The PDK used here is ASAP7 with modified .lib files: the timing, capacitance and power values were changed, while the .lef, .gds and wire RC files are unchanged. All results below are for the modified .lib, and differ from what the original PDK gives.

[src/rtl/multicycle_sequencer.sv]
// Multi-cycle control sequencer for the 16-bit RISC datapath.
// Steps FETCH/DECODE/EXEC/MEM/WB and issues one-shot commit strobes, with memory timeout and step control.
module multicycle_sequencer #(
    parameter int MEM_TIMEOUT = 15,
    parameter int CNT_W       = 16
) (
    input  logic             clk,
    input  logic             rst,
    input  logic             run,
    input  logic             step,
    input  logic [3:0]       opcode,
    input  logic             mem_ready,
    output logic             pc_en,
    output logic             ir_load,
    output logic             jump,
    output logic             beq,
    output logic             bne,
    output logic             mem_read,
    output logic             mem_write,
    output logic             reg_write,
    output logic             alu_src,
    output logic             reg_dst,
    output logic             mem_to_reg,
    output logic [1:0]       alu_op,
    output logic             illegal_op,
    output logic             bus_err,
    output logic             busy,
    output logic [CNT_W-1:0] instr_count,
    output logic [2:0]       state_o
);

    // state   | meaning
    // FETCH   | idle / load IR when run or a pending step allows it
    // DECODE  | J and illegal opcodes commit here
    // EXEC    | branches commit here; others go to MEM or WB
    // MEM     | LW/SW wait on mem_ready with timeout
    // WB      | register write and commit
    // FAULT   | memory timeout; parked until reset
    typedef enum logic [2:0] {
        S_FETCH  = 3'd0,
        S_DECODE = 3'd1,
        S_EXEC   = 3'd2,
        S_MEM    = 3'd3,
        S_WB     = 3'd4,
        S_FAULT  = 3'd7
    } state_t;

    localparam logic [7:0] TIMEOUT = 8'(MEM_TIMEOUT);

    state_t             state_q, state_d;
    logic [3:0]         op_q, op_d;
    logic               step_pending_q, step_pending_d;
    logic [7:0]         wait_q, wait_d;
    logic               bus_err_q, bus_err_d;
    logic [CNT_W-1:0]   count_q, count_d;

    logic is_lw, is_sw, is_r, is_beq, is_bne, is_j, is_ill;
    logic pc_en_c, ir_load_c, jump_c, beq_c, bne_c, rd_c, wr_c, rw_c, ill_c;
    logic alu_src_c, reg_dst_c, m2r_c, busy_c;
    logic [1:0] alu_op_c;

    assign is_lw  = (op_q == 4'd0);
    assign is_sw  = (op_q == 4'd1);
    assign is_r   = (op_q >= 4'd2) && (op_q <= 4'd9);
    assign is_beq = (op_q == 4'd11);
    assign is_bne = (op_q == 4'd12);
    assign is_j   = (op_q == 4'd13);
    assign is_ill = (op_q == 4'd10) || (op_q == 4'd14) || (op_q == 4'd15);

    always_ff @(posedge clk) begin
        if (rst) begin
            state_q        <= S_FETCH;
            op_q           <= 4'd0;
            step_pending_q <= 1'b0;
            wait_q         <= 8'd0;
            bus_err_q      <= 1'b0;
            count_q        <= '0;
        end else begin
            state_q        <= state_d;
            op_q           <= op_d;
            step_pending_q <= step_pending_d;
            wait_q         <= wait_d;
            bus_err_q      <= bus_err_d;
            count_q        <= count_d;
        end
    end

    always_comb begin
        state_d        = state_q;
        op_d           = op_q;
        step_pending_d = step_pending_q | step;
        wait_d         = 8'd0;
        bus_err_d      = bus_err_q;
        pc_en_c        = 1'b0;
        ir_load_c      = 1'b0;
        jump_c         = 1'b0;
        beq_c          = 1'b0;
        bne_c          = 1'b0;
        rd_c           = 1'b0;
        wr_c           = 1'b0;
        rw_c           = 1'b0;
        ill_c          = 1'b0;
        case (state_q)
            S_FETCH: begin
                if (run || step_pending_q) begin
                    ir_load_c      = 1'b1;
                    op_d           = opcode;
                    step_pending_d = step;
                    state_d        = S_DECODE;
                end
            end
            S_DECODE: begin
                if (is_j) begin
                    jump_c  = 1'b1;
                    pc_en_c = 1'b1;
                    state_d = S_FETCH;
                end else if (is_ill) begin
                    ill_c   = 1'b1;
                    pc_en_c = 1'b1;
                    state_d = S_FETCH;
                end else begin
                    state_d = S_EXEC;
                end
            end
            S_EXEC: begin
                if (is_beq || is_bne) begin
                    beq_c   = is_beq;
                    bne_c   = is_bne;
                    pc_en_c = 1'b1;
                    state_d = S_FETCH;
                end else if (is_r) begin
                    state_d = S_WB;
                end else begin
                    state_d = S_MEM;
                end
            end
            S_MEM: begin
                rd_c = is_lw;
                wr_c = is_sw;
                // mem_ready takes priority over a timeout landing in the same cycle
                if (mem_ready) begin
                    if (is_sw) begin
                        pc_en_c = 1'b1;
                        state_d = S_FETCH;
                    end else begin
                        state_d = S_WB;
                    end
                end else if ((wait_q + 8'd1) == TIMEOUT) begin
                    bus_err_d = 1'b1;
                    state_d   = S_FAULT;
                end else begin
                    wait_d = wait_q + 8'd1;
                end
            end
            S_WB: begin
                rw_c    = 1'b1;
                pc_en_c = 1'b1;
                state_d = S_FETCH;
            end
            S_FAULT: begin
                step_pending_d = 1'b0;
            end
            default: state_d = S_FETCH;
        endcase
    end

    always_comb begin
        alu_op_c  = 2'b00;
        alu_src_c = 1'b0;
        reg_dst_c = 1'b0;
        m2r_c     = 1'b0;
        busy_c    = (state_q != S_FETCH) && (state_q != S_FAULT);
        if (busy_c) begin
            if (is_lw) begin
                alu_op_c  = 2'b10;
                alu_src_c = 1'b1;
                m2r_c     = 1'b1;
            end else if (is_sw) begin
                alu_op_c  = 2'b10;
                alu_src_c = 1'b1;
            end else if (is_r) begin
                reg_dst_c = 1'b1;
            end else if (is_beq || is_bne) begin
                alu_op_c  = 2'b01;
            end
        end
    end

    assign count_d = pc_en_c ? count_q + CNT_W'(1) : count_q;

    // Strobes are suppressed while rst is high so nothing commits in the reset cycle.
    assign pc_en       = pc_en_c & ~rst;
    assign ir_load     = ir_load_c & ~rst;
    assign jump        = jump_c & ~rst;
    assign beq         = beq_c & ~rst;
    assign bne         = bne_c & ~rst;
    assign mem_read    = rd_c & ~rst;
    assign mem_write   = wr_c & ~rst;
    assign reg_write   = rw_c & ~rst;
    assign illegal_op  = ill_c & ~rst;
    assign alu_src     = alu_src_c & ~rst;
    assign reg_dst     = reg_dst_c & ~rst;
    assign mem_to_reg  = m2r_c & ~rst;
    assign alu_op      = alu_op_c & {2{~rst}};
    assign busy        = busy_c & ~rst;
    assign bus_err     = bus_err_q;
    assign instr_count = count_q;
    assign state_o     = state_q;

endmodule

[config.mk]
export PLATFORM = asap7
export DESIGN_NAME = multicycle_sequencer
export DESIGN_NICKNAME = d
export VERILOG_FILES = /design/src/rtl/multicycle_sequencer.sv
export SDC_FILE = /design/constraint.sdc
export NUM_CORES = 1
export LEC_CHECK = 0
export BC_NLDM_LIB_FILES = /design/modified/asap7sc7p5t_AO_RVT_FF_nldm_211120.lib /design/modified/asap7sc7p5t_INVBUF_RVT_FF_nldm_220122.lib /design/modified/asap7sc7p5t_OA_RVT_FF_nldm_211120.lib /design/modified/asap7sc7p5t_SIMPLE_RVT_FF_nldm_211120.lib /design/modified/asap7sc7p5t_SEQ_RVT_FF_nldm_220123.lib
export BUFFER_PORTS_ARGS = -buffer_cell BUFx2_ASAP7_75t_R
export CAP_MARGIN = 20
export CORE_AREA = 1 1 8.9 9.1
export CORNER = BC
export CTS_CLUSTER_DIAMETER = 25
export DETAILED_ROUTE_END_ITERATION = 10
export DIE_AREA = 0 0 9.9 10.1
export PLACE_DENSITY = 0.75
export SLEW_MARGIN = 20
export SYNTH_ARGS = -nofsm -noshare
export SYNTH_HDL_FRONTEND = slang
export SYNTH_SLANG_ARGS = --single-unit
[constraint.sdc]
# times in ps, capacitances in fF
create_clock -name clk -period 180 [get_ports clk]
set_clock_uncertainty 15 [all_clocks]
set_input_delay 27 -clock clk [delete_from_list [all_inputs] [get_ports clk]]
set_output_delay 27 -clock clk [all_outputs]
set_load 1 [all_outputs]
[asap7_excerpts/config.mk]
# From asap7/config.mk (excerpt)
# The design's config.mk overrides what is set with ?=.
export DONT_USE_CELLS          = *x1p*_ASAP7* *xp*_ASAP7*
export DONT_USE_CELLS          += SDF* ICG*
export IO_PLACER_H             ?= M4
export IO_PLACER_V             ?= M5
export PLACE_DENSITY ?= 0.60
export MIN_ROUTING_LAYER       ?= M2
export MIN_CLK_ROUTING_LAYER   ?= M4
export MAX_ROUTING_LAYER       ?= M7
[asap7_excerpts/tech.lef]
# From asap7/lef/asap7_tech_1x_201209.lef (excerpt)
LAYER M2
  TYPE ROUTING ;
  DIRECTION HORIZONTAL ;
  WIDTH 0.018 ;
  PITCH 0.045 0.036 ;
END M2
LAYER M3
  TYPE ROUTING ;
  DIRECTION VERTICAL ;
  PITCH 0.036 ;
  WIDTH 0.018 ;
END M3
LAYER M4
  TYPE ROUTING ;
  DIRECTION HORIZONTAL ;
  PITCH 0.048 ;
  WIDTH 0.024 ;
END M4
LAYER M5
  TYPE ROUTING ;
  DIRECTION VERTICAL ;
  PITCH 0.048 ;
  WIDTH 0.024 ;
END M5
LAYER M6
  TYPE ROUTING ;
  DIRECTION HORIZONTAL ;
  PITCH 0.064 ;
  WIDTH 0.032 ;
END M6
LAYER M7
  TYPE ROUTING ;
  DIRECTION VERTICAL ;
  PITCH 0.064 ;
  WIDTH 0.032 ;
  TYPE ROUTING ;
  DIRECTION VERTICAL ;
END M7
# From asap7/lef/asap7sc7p5t_28_R_1x_220121a.lef (excerpt)
SITE asap7sc7p5t
  CLASS CORE ;
  SIZE 0.054 BY 0.270 ;
END asap7sc7p5t
[asap7_excerpts/setRC.tcl]
# From asap7/setRC.tcl (excerpt)
# kohm/um and fF/um, for estimates until the routed wires are extracted.
set_layer_rc -layer M2 -resistance 4.62311E-02 -capacitance 1.84542E-01
set_layer_rc -layer M3 -resistance 3.63251E-02 -capacitance 1.53955E-01
set_layer_rc -layer M4 -resistance 2.03083E-02 -capacitance 1.89434E-01
set_layer_rc -layer M5 -resistance 1.93005E-02 -capacitance 1.71593E-01
set_layer_rc -layer M6 -resistance 1.18619E-02 -capacitance 1.76146E-01
set_layer_rc -layer M7 -resistance 1.25311E-02 -capacitance 1.47030E-01
set_wire_rc -signal -resistance 3.23151E-02 -capacitance 1.73323E-01
set_wire_rc -clock -resistance 5.13971E-02 -capacitance 1.44549E-01
[asap7_excerpts/modified/cells.lib]
/* modified .lib: these are not the original PDK's values */
/* Excerpt of the modified library that the flow read. Cells: for some kinds of gate, the type with
   the most instances after synthesis. Some cells of the worst setup path after layout are included.
   Some of that path's arcs have their delay table, with only the index points near the path's slews
   and loads. Where several tables fit an arc's edges, the slowest sets its delay; tables that set
   no delay on this path are left out. Further tables are examples, with their first few index
   points only. Units and nominal conditions, the same in each file, are given once. Everything else
   is left out. */
/* /design/modified/asap7sc7p5t_AO_RVT_FF_nldm_211120.lib (modified) */
library (asap7sc7p5t_AO_RVT_FF_nldm_211120) {
  delay_model : table_lookup;
  capacitive_load_unit (1,ff);
  leakage_power_unit : "1pW";
  time_unit : "1ps";
  voltage_unit : "1V";
  nom_voltage : 0.77;
  lu_table_template (delay_template_7x7_x1) {
    variable_1 : input_net_transition;
    variable_2 : total_output_net_capacitance;
  }
  cell (AO21x1_ASAP7_75t_R) {
    area : 0.08748;
    pin (Y) {
      direction : output;
      function : "(A1 * A2) + (B)";
      timing () {
        related_pin : "B";
        timing_sense : positive_unate;
        timing_type : combinational;
        when : "(!A1 * A2)";
        cell_fall (delay_template_7x7_x1) {
          index_1 ("10, 20");
          index_2 ("0.72, 1.44, 2.88");
          values ( \
            "14.6516, 16.6397, 20.0806", \
            "16.5523, 18.5601, 22.0217" \
          );
        }
      }
    }
    pin (A1) {
      direction : input;
      capacitance : 0.657208;
    }
    pin (A2) {
      direction : input;
      capacitance : 0.672223;
    }
    pin (B) {
      direction : input;
      capacitance : 0.672531;
    }
  }
  cell (AOI21x1_ASAP7_75t_R) {
    area : 0.11664;
    leakage_power () {
      value : 206.021;
    }
    pin (Y) {
      direction : output;
      function : "(!A1 * !B) + (!A2 * !B)";
    }
    pin (A1) {
      direction : input;
      capacitance : 1.31418;
    }
    pin (A2) {
      direction : input;
      capacitance : 1.15516;
    }
    pin (B) {
      direction : input;
      capacitance : 1.31612;
    }
  }
}
/* /design/modified/asap7sc7p5t_INVBUF_RVT_FF_nldm_220122.lib (modified) */
library (asap7sc7p5t_INVBUF_RVT_FF_nldm_211120) {
  lu_table_template (delay_template_7x7_x1) {
    variable_1 : input_net_transition;
    variable_2 : total_output_net_capacitance;
  }
  cell (BUFx2_ASAP7_75t_R) {
    area : 0.0729;
    leakage_power () {
      value : 233.103;
    }
    pin (Y) {
      direction : output;
      function : "A";
      timing () {
        related_pin : "A";
        timing_sense : positive_unate;
        timing_type : combinational;
        cell_rise (delay_template_7x7_x1) {
          index_1 ("5, 10, 20");
          index_2 ("1.44, 2.88");
          values ( \
            "9.11143, 10.7535", \
            "10.2062, 11.8441", \
            "12.1465, 13.7741" \
          );
        }
      }
    }
    pin (A) {
      direction : input;
      capacitance : 0.525108;
    }
  }
  cell (INVx1_ASAP7_75t_R) {
    area : 0.04374;
    leakage_power () {
      value : 50.5551;
    }
    pin (Y) {
      direction : output;
      function : "!A";
      timing () {
        related_pin : "A";
        timing_sense : negative_unate;
        timing_type : combinational;
        cell_rise (delay_template_7x7_x1) {
          index_1 ("5, 10");
          index_2 ("0.72, 1.44, 2.88");
          values ( \
            "4.42733, 6.11076, 9.4072", \
            "5.68724, 7.54427, 10.8259" \
          );
        }
      }
    }
    pin (A) {
      direction : input;
      capacitance : 0.526461;
    }
  }
}
/* /design/modified/asap7sc7p5t_OA_RVT_FF_nldm_211120.lib (modified) */
library (asap7sc7p5t_OA_RVT_FF_nldm_211120) {
  lu_table_template (delay_template_7x7_x1) {
    variable_1 : input_net_transition;
    variable_2 : total_output_net_capacitance;
  }
  power_lut_template (power_template_7x7_x1) {
    variable_1 : input_transition_time;
    variable_2 : total_output_net_capacitance;
  }
  cell (OAI21x1_ASAP7_75t_R) {
    area : 0.11664;
    leakage_power () {
      value : 138.278;
    }
    pin (Y) {
      direction : output;
      function : "(!A1 * !A2) + (!B)";
      timing () {
        related_pin : "A1";
        timing_sense : negative_unate;
        timing_type : combinational;
        cell_rise (delay_template_7x7_x1) {
          index_1 ("5, 10, 20");
          index_2 ("0.72, 1.44");
          values ( \
            "4.49822, 5.62862", \
            "5.38642, 6.49909", \
            "6.86872, 8.24496" \
          );
        }
      }
      internal_power () {
        related_pin : "B";
        when : "(!A1 * A2)";
        rise_power (power_template_7x7_x1) {
          index_1 ("5, 10, 20");
          index_2 ("0.72, 1.44, 2.88");
          values ( \
            "0.668013, 0.68093, 0.698895", \
            "0.652538, 0.660332, 0.676801", \
            "0.652723, 0.658638, 0.664801" \
          );
        }
      }
    }
    pin (A1) {
      direction : input;
      capacitance : 1.22682;
    }
    pin (A2) {
      direction : input;
      capacitance : 1.06813;
    }
    pin (B) {
      direction : input;
      capacitance : 1.3651;
    }
  }
}
/* /design/modified/asap7sc7p5t_SIMPLE_RVT_FF_nldm_211120.lib (modified) */
library (asap7sc7p5t_SIMPLE_RVT_FF_nldm_250407) {
  lu_table_template (delay_template_7x7) {
    variable_1 : input_net_transition;
    variable_2 : total_output_net_capacitance;
  }
  power_lut_template (power_template_7x7) {
    variable_1 : input_transition_time;
    variable_2 : total_output_net_capacitance;
  }
  cell (AND2x2_ASAP7_75t_R) {
    area : 0.08748;
    pin (Y) {
      direction : output;
      function : "(A * B)";
      timing () {
        related_pin : "B";
        timing_sense : positive_unate;
        timing_type : combinational;
        cell_rise (delay_template_7x7) {
          index_1 ("10, 20");
          index_2 ("1.44, 2.88, 5.76");
          values ( \
            "8.0037, 9.25395, 11.4197", \
            "9.337, 10.5866, 12.7626" \
          );
        }
      }
    }
    pin (A) {
      direction : input;
      capacitance : 0.429801;
    }
    pin (B) {
      direction : input;
      capacitance : 0.438528;
    }
  }
  cell (AND3x1_ASAP7_75t_R) {
    area : 0.08748;
    cell_leakage_power : 156.692;
    leakage_power () {
      value : 156.692;
    }
    pin (Y) {
      direction : output;
      function : "(A * B * C)";
      internal_power () {
        related_pin : "C";
        rise_power (power_template_7x7) {
          index_1 ("5, 10");
          index_2 ("0.72, 1.44");
          values ( \
            "0.532324, 0.54678", \
            "0.516627, 0.530927" \
          );
        }
      }
    }
    pin (A) {
      direction : input;
      capacitance : 0.496525;
    }
    pin (B) {
      direction : input;
      capacitance : 0.46546;
    }
    pin (C) {
      direction : input;
      capacitance : 0.490517;
    }
  }
  cell (NAND2x1_ASAP7_75t_R) {
    area : 0.08748;
    cell_leakage_power : 181.097;
    leakage_power () {
      value : 181.097;
    }
    pin (Y) {
      direction : output;
      function : "(!A) + (!B)";
      timing () {
        related_pin : "B";
        timing_sense : negative_unate;
        timing_type : combinational;
        cell_rise (delay_template_7x7) {
          index_1 ("20, 40, 80");
          index_2 ("0.72, 1.44");
          values ( \
            "8.53927, 10.914", \
            "11.3302, 14.4415", \
            "15.5122, 19.6088" \
          );
        }
      }
    }
    pin (A) {
      direction : input;
      capacitance : 0.938713;
    }
    pin (B) {
      direction : input;
      capacitance : 0.940078;
    }
  }
  cell (NOR2x1_ASAP7_75t_R) {
    area : 0.08748;
    cell_leakage_power : 106.884;
    leakage_power () {
      value : 106.884;
    }
    pin (Y) {
      direction : output;
      function : "(!A * !B)";
      timing () {
        related_pin : "A";
        timing_sense : negative_unate;
        timing_type : combinational;
        cell_rise (delay_template_7x7) {
          index_1 ("5, 10");
          index_2 ("0.72, 1.44");
          values ( \
            "4.46188, 5.70414", \
            "5.26333, 6.54524" \
          );
        }
      }
    }
    pin (A) {
      direction : input;
      capacitance : 0.926024;
    }
    pin (B) {
      direction : input;
      capacitance : 0.938561;
    }
  }
  cell (OR3x1_ASAP7_75t_R) {
    area : 0.08748;
    cell_leakage_power : 99.0171;
    leakage_power () {
      value : 99.0171;
    }
    pin (Y) {
      direction : output;
      function : "(A) + (B) + (C)";
      timing () {
        related_pin : "A";
        timing_sense : positive_unate;
        timing_type : combinational;
        cell_rise (delay_template_7x7) {
          index_1 ("5, 10, 20");
          index_2 ("0.72, 1.44, 2.88");
          values ( \
            "6.89002, 8.32561, 11.0164", \
            "7.86062, 9.29803, 11.994", \
            "9.18638, 10.6445, 13.3774" \
          );
        }
      }
    }
    pin (A) {
      direction : input;
      capacitance : 0.732138;
    }
    pin (B) {
      direction : input;
      capacitance : 0.686769;
    }
    pin (C) {
      direction : input;
      capacitance : 0.72382;
    }
  }
  cell (XNOR2x2_ASAP7_75t_R) {
    area : 0.16038;
    cell_leakage_power : 364.301;
    leakage_power () {
      value : 364.301;
    }
    pin (Y) {
      direction : output;
      function : "(A * B) + (!A * !B)";
      timing () {
        related_pin : "A";
        timing_sense : non_unate;
        timing_type : combinational;
        cell_rise (delay_template_7x7) {
          index_1 ("5, 10");
          index_2 ("1.44, 2.88");
          values ( \
            "12.2338, 13.5716", \
            "12.9155, 14.2565" \
          );
        }
      }
    }
    pin (A) {
      direction : input;
      capacitance : 0.779213;
    }
    pin (B) {
      direction : input;
      capacitance : 0.730325;
    }
  }
}
/* /design/modified/asap7sc7p5t_SEQ_RVT_FF_nldm_220123.lib (modified) */
library (asap7sc7p5t_SEQ_RVT_FF_nldm_220123) {
  lu_table_template (delay_template_7x7) {
    variable_1 : input_net_transition;
    variable_2 : total_output_net_capacitance;
  }
  power_lut_template (passive_power_template_7x1) {
    variable_1 : input_transition_time;
  }
  cell (DFFHQNx1_ASAP7_75t_R) {
    area : 0.2916;
    leakage_power () {
      value : 263.721;
    }
    pin (QN) {
      direction : output;
      function : "IQN";
    }
    pin (CLK) {
      direction : input;
      capacitance : 0.485469;
      internal_power () {
        when : "(!D * !QN)";
        fall_power (passive_power_template_7x1) {
          index_1 ("5, 10");
          values ( \
            "0.671543, 0.666122" \
          );
        }
      }
    }
    pin (D) {
      direction : input;
      capacitance : 0.577855;
    }
    ff (IQN,IQNN) {
      clocked_on : "CLK";
      next_state : "!D";
    }
  }
  cell (DFFHQNx2_ASAP7_75t_R) {
    area : 0.30618;
    pin (QN) {
      direction : output;
      function : "IQN";
      timing () {
        related_pin : "CLK";
        timing_sense : non_unate;
        timing_type : rising_edge;
        cell_fall (delay_template_7x7) {
          index_1 ("5, 10, 20");
          index_2 ("2.88, 5.76");
          values ( \
            "31.236, 35.8666", \
            "32.3315, 36.9635", \
            "34.2723, 38.9037" \
          );
        }
      }
    }
    pin (CLK) {
      direction : input;
      capacitance : 0.485422;
    }
    pin (D) {
      direction : input;
      capacitance : 0.578044;
    }
    ff (IQN,IQNN) {
      clocked_on : "CLK";
      next_state : "!D";
    }
  }
}
# results with the modified .lib
Word-level counts from Yosys, hierarchy flattened
Index checks and enable logic that the tools add are counted.
{ "word_totals": {"ff_bits": 33, "latchBits": 0, "ramBits": 0, "mem_bits_ro": 0, "in_bits": 9, "out_inout_bits": 35, "n_memories": 0} }
{ "classes": {"n_addsub": 2, "n_mul": 0, "n_div": 0, "order_cmp": 2, "n_eq_ne": 16, "n_shift": 0, "muxes": 43, "n_bitwise": 19, "reduce_logical": 13} }
{ "op_table": {"columns": ["operator", "count"], "rows": [
  ["1-bit two-way mux", 29],
  ["4-bit == test, second input constant", 6],
  ["3-bit two-way mux", 6],
  ["16-bit by 1-bit adder with 16-bit output, second input constant", 1],
  ["3-bit case mux with 5 select lines", 1],
  ["1-bit bitwise AND", 13],
  ["2-bit two-way mux", 5],
  ["8-bit by 1-bit adder with 8-bit output, second input constant", 1],
  ["8-bit by 4-bit == test with 1-bit output, second input constant", 1],
  ["3-bit by 2-bit == test with 1-bit output, second input constant", 2],
  ["3-bit == test, second input constant", 2],
  ["3-bit inequality test, second input constant", 2],
  ["3-bit AND reduction", 2],
  ["4-bit by 1-bit == test with 1-bit output, second input constant", 1],
  ["4-bit by 2-bit greater-or-equal comparator with 1-bit output, second input constant", 1],
  ["4-bit <= comparator, second input constant", 1],
  ["4-bit zero test", 1],
  ["1-bit logical OR", 4],
  ["1-bit inverter", 4],
  ["1-bit case mux with 4 select lines", 1],
  ["4-bit OR reduction", 1],
  ["3-bit by 1-bit == test with 1-bit output, second input constant", 1],
  ["3-bit zero test", 1],
  ["3-bit nonzero test", 1],
  ["other kinds (6)", 7]
]} }

Logic depth before layout (Yosys ltp)
{ "depth": {"word_depth": 8, "ltp_mapped": 9, "ltp_nobuf": 6} }

Worst setup path before layout
Ideal clock, no wire load.
{ "synth_timing": {"path_kind": "reg-to-reg", "from": "register count_q[2] (netlist: instr_count[2])", "to": "register count_q[14] (netlist: instr_count[14])", "setup_ps": 10.6, "t_arrival_ps": 137.0, "required_time_ps": 154.4, "path_slack_ps": 17.4, "path_stages_with_launch": 7, "n_path_buf": 0, "path_cell_list": "DFFHQNx1 > OR3x2 > OR4x2 > OR2x6 > OR5x1 > OR3x1 > AOI21x1"} }
{ "synth_via": {"elab_chain_len": 1} }
{ "synth_lines": {"columns": ["item", "line", "text"], "rows": [
  ["start, declared", "55", "logic [CNT_W-1:0] count_q, count_d;"],
  ["start signal, assigned", "84", "count_q <= count_d;"],
  ["16-bit by 1-bit adder with 16-bit output", "189", "assign count_d = pc_en_c ? count_q + CNT_W'(1) : count_q;"]
]} }
No other way between the ends.
A chain may end at the register's enable or synchronous reset.

Worst setup path after layout
{ "layout_timing": {"from": "register op_q[3]", "to": "output port pc_en"} }
{ "layout_via": {"elab_chain_len": 7} }
{ "layout_lines": {"columns": ["item", "line", "text"], "rows": [
  ["start, declared", "51", "logic [3:0] op_q, op_d;"],
  ["start signal, assigned", "80", "op_q <= op_d;"],
  ["4-bit == test", "68", "assign is_ill = (op_q == 4'd10) || (op_q == 4'd14) || (op_q == 4'd15);"],
  ["1-bit logical OR (2 in a row)", "68", null],
  ["1-bit two-way mux", "117", "end else if (is_ill) begin"],
  ["1-bit two-way mux", "113", "if (is_j) begin"],
  ["1-bit case mux with 4 select lines *", "103", "case (state_q)"],
  ["1-bit bitwise AND *", "192", "assign pc_en = pc_en_c & ~rst;"],
  ["end, declared", "13", "output logic pc_en,"]
]} }
Mark *: on every way between the ends. The rest lies on a longest branch, timed or not.

The excerpt's cells in the synthesized netlist
{ "synth_cell_usage": {"columns": ["cell", "count", "total_area_um2"], "rows": [
  ["DFFHQNx1", 33, 9.623],
  ["INVx1", 29, 1.268],
  ["AND3x1", 27, 2.362],
  ["OAI21x1", 14, 1.633],
  ["NAND2x1", 14, 1.225],
  ["AND2x2", 12, 1.050],
  ["OR3x1", 11, 0.962],
  ["BUFx2", 7, 0.510],
  ["NOR2x1", 6, 0.525],
  ["AOI21x1", 4, 0.467],
  ["XNOR2x2", 3, 0.481],
  ["AO21x1", 3, 0.262],
  ["other types (20)", 58, 6.765],
  ["all cells", 221, 27.133]
]} }

Slew, load and delay along the final worst setup path
With extracted wires. A load is pins plus wire; the timer also models wire resistance, so a delay can differ from the table's value at that load.
{ "layout_launch": {"path_kind": "reg-to-output", "launch_clock_arrival_ps": 25.3} }
{ "layout_path_arcs": {"columns": ["cell", "pins", "edge_in_out", "input_wire_delay_ps", "in_slew_ps", "fanout", "load_cap_fF", "arc_delay_ps"], "rows": [
  ["DFFHQNx2", "CLK -> QN", "rise -> fall", 0.0, 16.0, 5, 3.37, 34.2],
  ["AO21x1", "B -> Y", "fall -> fall", 0.1, 16.0, 1, 1.35, 17.5],
  ["AOI21x1", "B -> Y", "fall -> rise", 0.1, 9.4, 2, 1.66, 10.3],
  ["AOI221x1", "B2 -> Y", "rise -> fall", 0.2, 14.3, 2, 1.91, 15.3],
  ["NAND2x1", "B -> Y", "fall -> rise", 0.2, 26.1, 2, 1.25, 11.3],
  ["AND2x2", "B -> Y", "rise -> rise", 0.1, 12.6, 1, 0.54, 7.6],
  ["BUFx2", "A -> Y", "rise -> rise", 0.0, 3.0, 1, 1.20, 8.4]
]} }
{ "layout_path_end": {"t_arrival_ps": 130.5, "required_time_ps": 138.0, "path_slack_ps": 7.5} }

# results with the modified .lib
==> impl_metrics.tcl <==
set metrics [dict create \
    post-route-min-period_ps 172.5 \
    cp_top_family "compound AO/OA/AOI/OAI gates" \
    num_vias 2107 \
    critical_path.cell_chain "AO21x1, AOI21x1, AOI221x1, NAND2x1, AND2x2, BUFx2" \
    grt_usage_pct 6.420 \
    cts_max_level 2 \
    cts_tree "built" \
    required_ps 138 \
    ys_types 32 \
    io_pins 44 \
    power_mw 1.065 \
    fmax_mhz 5797 \
    clock_sinks 33 \
    place_ws_ps 13.80 \
    ant_nets 0 \
    clockBufferDepth 2 \
    drive_gt1_share_pct 44.48 \
    insertion_delay_ps 25 \
    n_fill_cell 331 \
    maxSlewHeadroom_pct 88.88 \
    reg2reg_slack_ps 13 \
    finalCritPeriodShare_pct 95.84 \
    grt_overflow 0 \
    slowest_delay_ps 34 \
    rr_startpoint "instr_count[2]$_SDFFE_PP0P_" \
    crit_type "flop to output pin" \
    firstDrtPassIters 3 \
    p_per_area_nw_per_um2 31820 \
    grt_pass1_vias 1986 \
    wl_um 520 \
    numCtsBuffers 5 \
    die_area_um2 99.99 \
    syn-num-nets 230 \
    drc_errors 0 \
    drt_iter0_markers 36 \
    outcome "finished clean" \
    place_congestion 0.5401 \
    maxCapViolations 0 \
    worst_path_max_delay_cell "DFFHQNx2" \
    core_um2 61.31 \
    rsz0062_at_grt "no" \
    setup_violations 0 \
    synth.avg_cell_area_um2 0.1228 \
    reg2reg_depth 6 \
    die_x_um 9.900 \
    ys_ff_latch 33 \
    irDropWorstVdd_uv 6608 \
    path_max_fanout 5 \
    grt_max_degree 20 \
    clk_pin_slew_worst_paths_ps 16 \
    area_delta_synth_final_pct 23.38 \
    nets 289 \
    critPathLaunch "op_q[3]$_SDFFE_PP0P_" \
    io_buffers 43 \
    startpoint_type "flop" \
    final.setup.worst_slack_ps 7.484 \
    arrival_ps 131 \
    finalMaxSlewViolations 0 \
    initial_core_util_pct 44.26 \
    wl_per_cell_um 1.534 \
    path_depth 6 \
    rows 29 \
    vias_per_cell 6.215 \
    endpoint "pc_en" \
    fp.dieH_um 10.10 \
    clock-root-buffer "BUFx2" \
    tns_ps 0 \
    r2r-end "instr_count[14]$_SDFFE_PP0P_" \
    yosysWarningCount 1 \
    syn_area_um2 27.13 \
    p_leak_nw 44.45 \
    dp_hpwl_um 396.1 \
    crit_path_end_kind "output pin" \
    hold_path_class "input pin to flop" \
    diodes 0 \
    hold_viol 0 \
    cp_num_buf_inv 1 \
    synthCells 221 \
    grt_pass1_wl_um 843 \
    worst_pin_slew_ps 35.58 \
    yosysSeqAreaShare_pct 35.46 \
]
==> layout make-up <==
type / instances / area, um2 / share of cell area, %
clock buffer: 7 / 0.5978 / 1.786
clock inverter: 1 / 0.07290 / 0.2178
inverter: 33 / 1.502 / 4.486
multi-input combinational: 146 / 15.32 / 45.78
sequential: 33 / 9.652 / 28.83
tap: 58 / 1.691 / 5.052
timing repair buffer: 61 / 4.636 / 13.85
==> cells in the mapped netlist, drive strengths merged <==
| cell | n | area share [%] |
|---|---|---|
| NOR2 | 6 | 1.9 |
| AND4 | 5 | 1.9 |
| AOI211 | 1 | 0.64 |
| OR3 | 16 | 5.9 |
| XNOR2 | 3 | 1.8 |
| AND3 | 27 | 8.7 |
| BUF | 9 | 2.5 |
| AO211 | 1 | 0.86 |
| OA21 | 4 | 1.5 |
| AO21 | 3 | 0.97 |
| OR4 | 5 | 2.0 |
| OAI21 | 14 | 6.0 |
| INV | 33 | 5.5 |
| OAI22 | 1 | 0.54 |
| OR5 | 2 | 0.86 |
| AND5 | 1 | 0.43 |
| NOR3 | 3 | 1.8 |
| NAND2 | 14 | 4.5 |
| AOI221 | 1 | 0.75 |
| AOI21 | 4 | 1.7 |
| AND2 | 12 | 3.9 |
| DFFHQN | 33 | 35 |
| XOR2 | 2 | 1.2 |
| OA211 | 13 | 5.6 |
| OR2 | 8 | 3.1 |
==> through the flow <==
step / std cells / hold WS (ps) / utilization (%) / area [um2]
3_3_place_gp: 319 / 14.03 / 51.87 / 31.80
5_1_grt: 339 / 1.093 / 54.60 / 33.48
2_1_floorplan: 221 / 12.99 / - / 27.13
4_1_cts: 334 / 0.8330 / 53.86 / 33.02
3_5_place_dp: 319 / 13.98 / 51.87 / 31.80
6_report: 339 / 1.342 / 54.60 / 33.48
==> kinds of logic (layout without fill, tap and decap cells) <==
kind of cell    Yosys count  count (layout)  share of synthesized area, %
flops                    33              33                         35.46
xor+xnor                  5               5                         2.955
buf+inv                  42             102                         8.060
compound gates           42              42                         18.59
simple gates             99              99                         34.93
==> metal layers <==
metal / global-route usage, % / wire length, um / up-vias
M6: 0 / 0 / 0
M1: - / - / 873
M5: 1.898 / 19 / 0
M7: 0 / 0 / -
M3: 12.76 / 250 / 108
M4: 3.041 / 53 / 28
M2: 13.63 / 196 / 1098
==> state kept, by name, indices dropped and copies added (netlist names) <==
register / flops
bus_err: 1
instr_count: 16
op_q: 4
state_o: 3
step_pending_q: 1
wait_q: 8
==> cells in the final DEF (no fill, tap or decap), drive strengths merged <==
cell / count
BUF: 68
INV: 34
DFFHQN: 33
AND3: 27
OR3: 16
OAI21: 14
NAND2: 14
OA211: 13
AND2: 12
OR2: 8
NOR2: 6
AND4: 5
OR4: 5
OA21: 4
AOI21: 4
XNOR2: 3
AO21: 3
NOR3: 3
XOR2: 2
OR5: 2
AOI221: 1
OAI22: 1
AO211: 1
AOI211: 1
AND5: 1
==> how the worst min path moves through the flow <==
| stage | from | end | slack [ps] | depth (start not counted) |
|---|---|---|---|---|
| 6_report | rst | instr_count[11]$_SDFFE_PP0P_ | 1 | 2 |
| 5_1_grt | rst | instr_count[11]$_SDFFE_PP0P_ | 1 | 2 |
| 4_1_cts | rst | instr_count[8]$_SDFFE_PP0P_ | 0.8 | 2 |
| 3_5_place_dp | wait_q[2]$_SDFF_PP0_ | wait_q[2]$_SDFF_PP0_ | 14 | 2 |
| 3_3_place_gp | wait_q[2]$_SDFF_PP0_ | wait_q[2]$_SDFF_PP0_ | 14 | 2 |
| 2_1_floorplan | wait_q[2]$_SDFF_PP0_ | wait_q[2]$_SDFF_PP0_ | 13 | 2 |
==> what timing repair did <==
action / CTS / global route
setup endpoints to repair: 1 / 1
pin swaps: 2 / 1
hold buffers: 5 / 0
endpoints found under the hold margin: 5 / 0
gates resized for setup: 1 / 1
setup buffers: 2 / 5
==> power breakdown <==
part | switching, mW | internal, mW | total (mW)
Sequential | 0.0315 | 0.310 | 0.342
Clock | 0.0920 | 0.0806 | 0.173
Combinational | 0.243 | 0.307 | 0.551
Total | 0.367 | 0.699 | 1.07
Power figures use the tool's default switching activity.
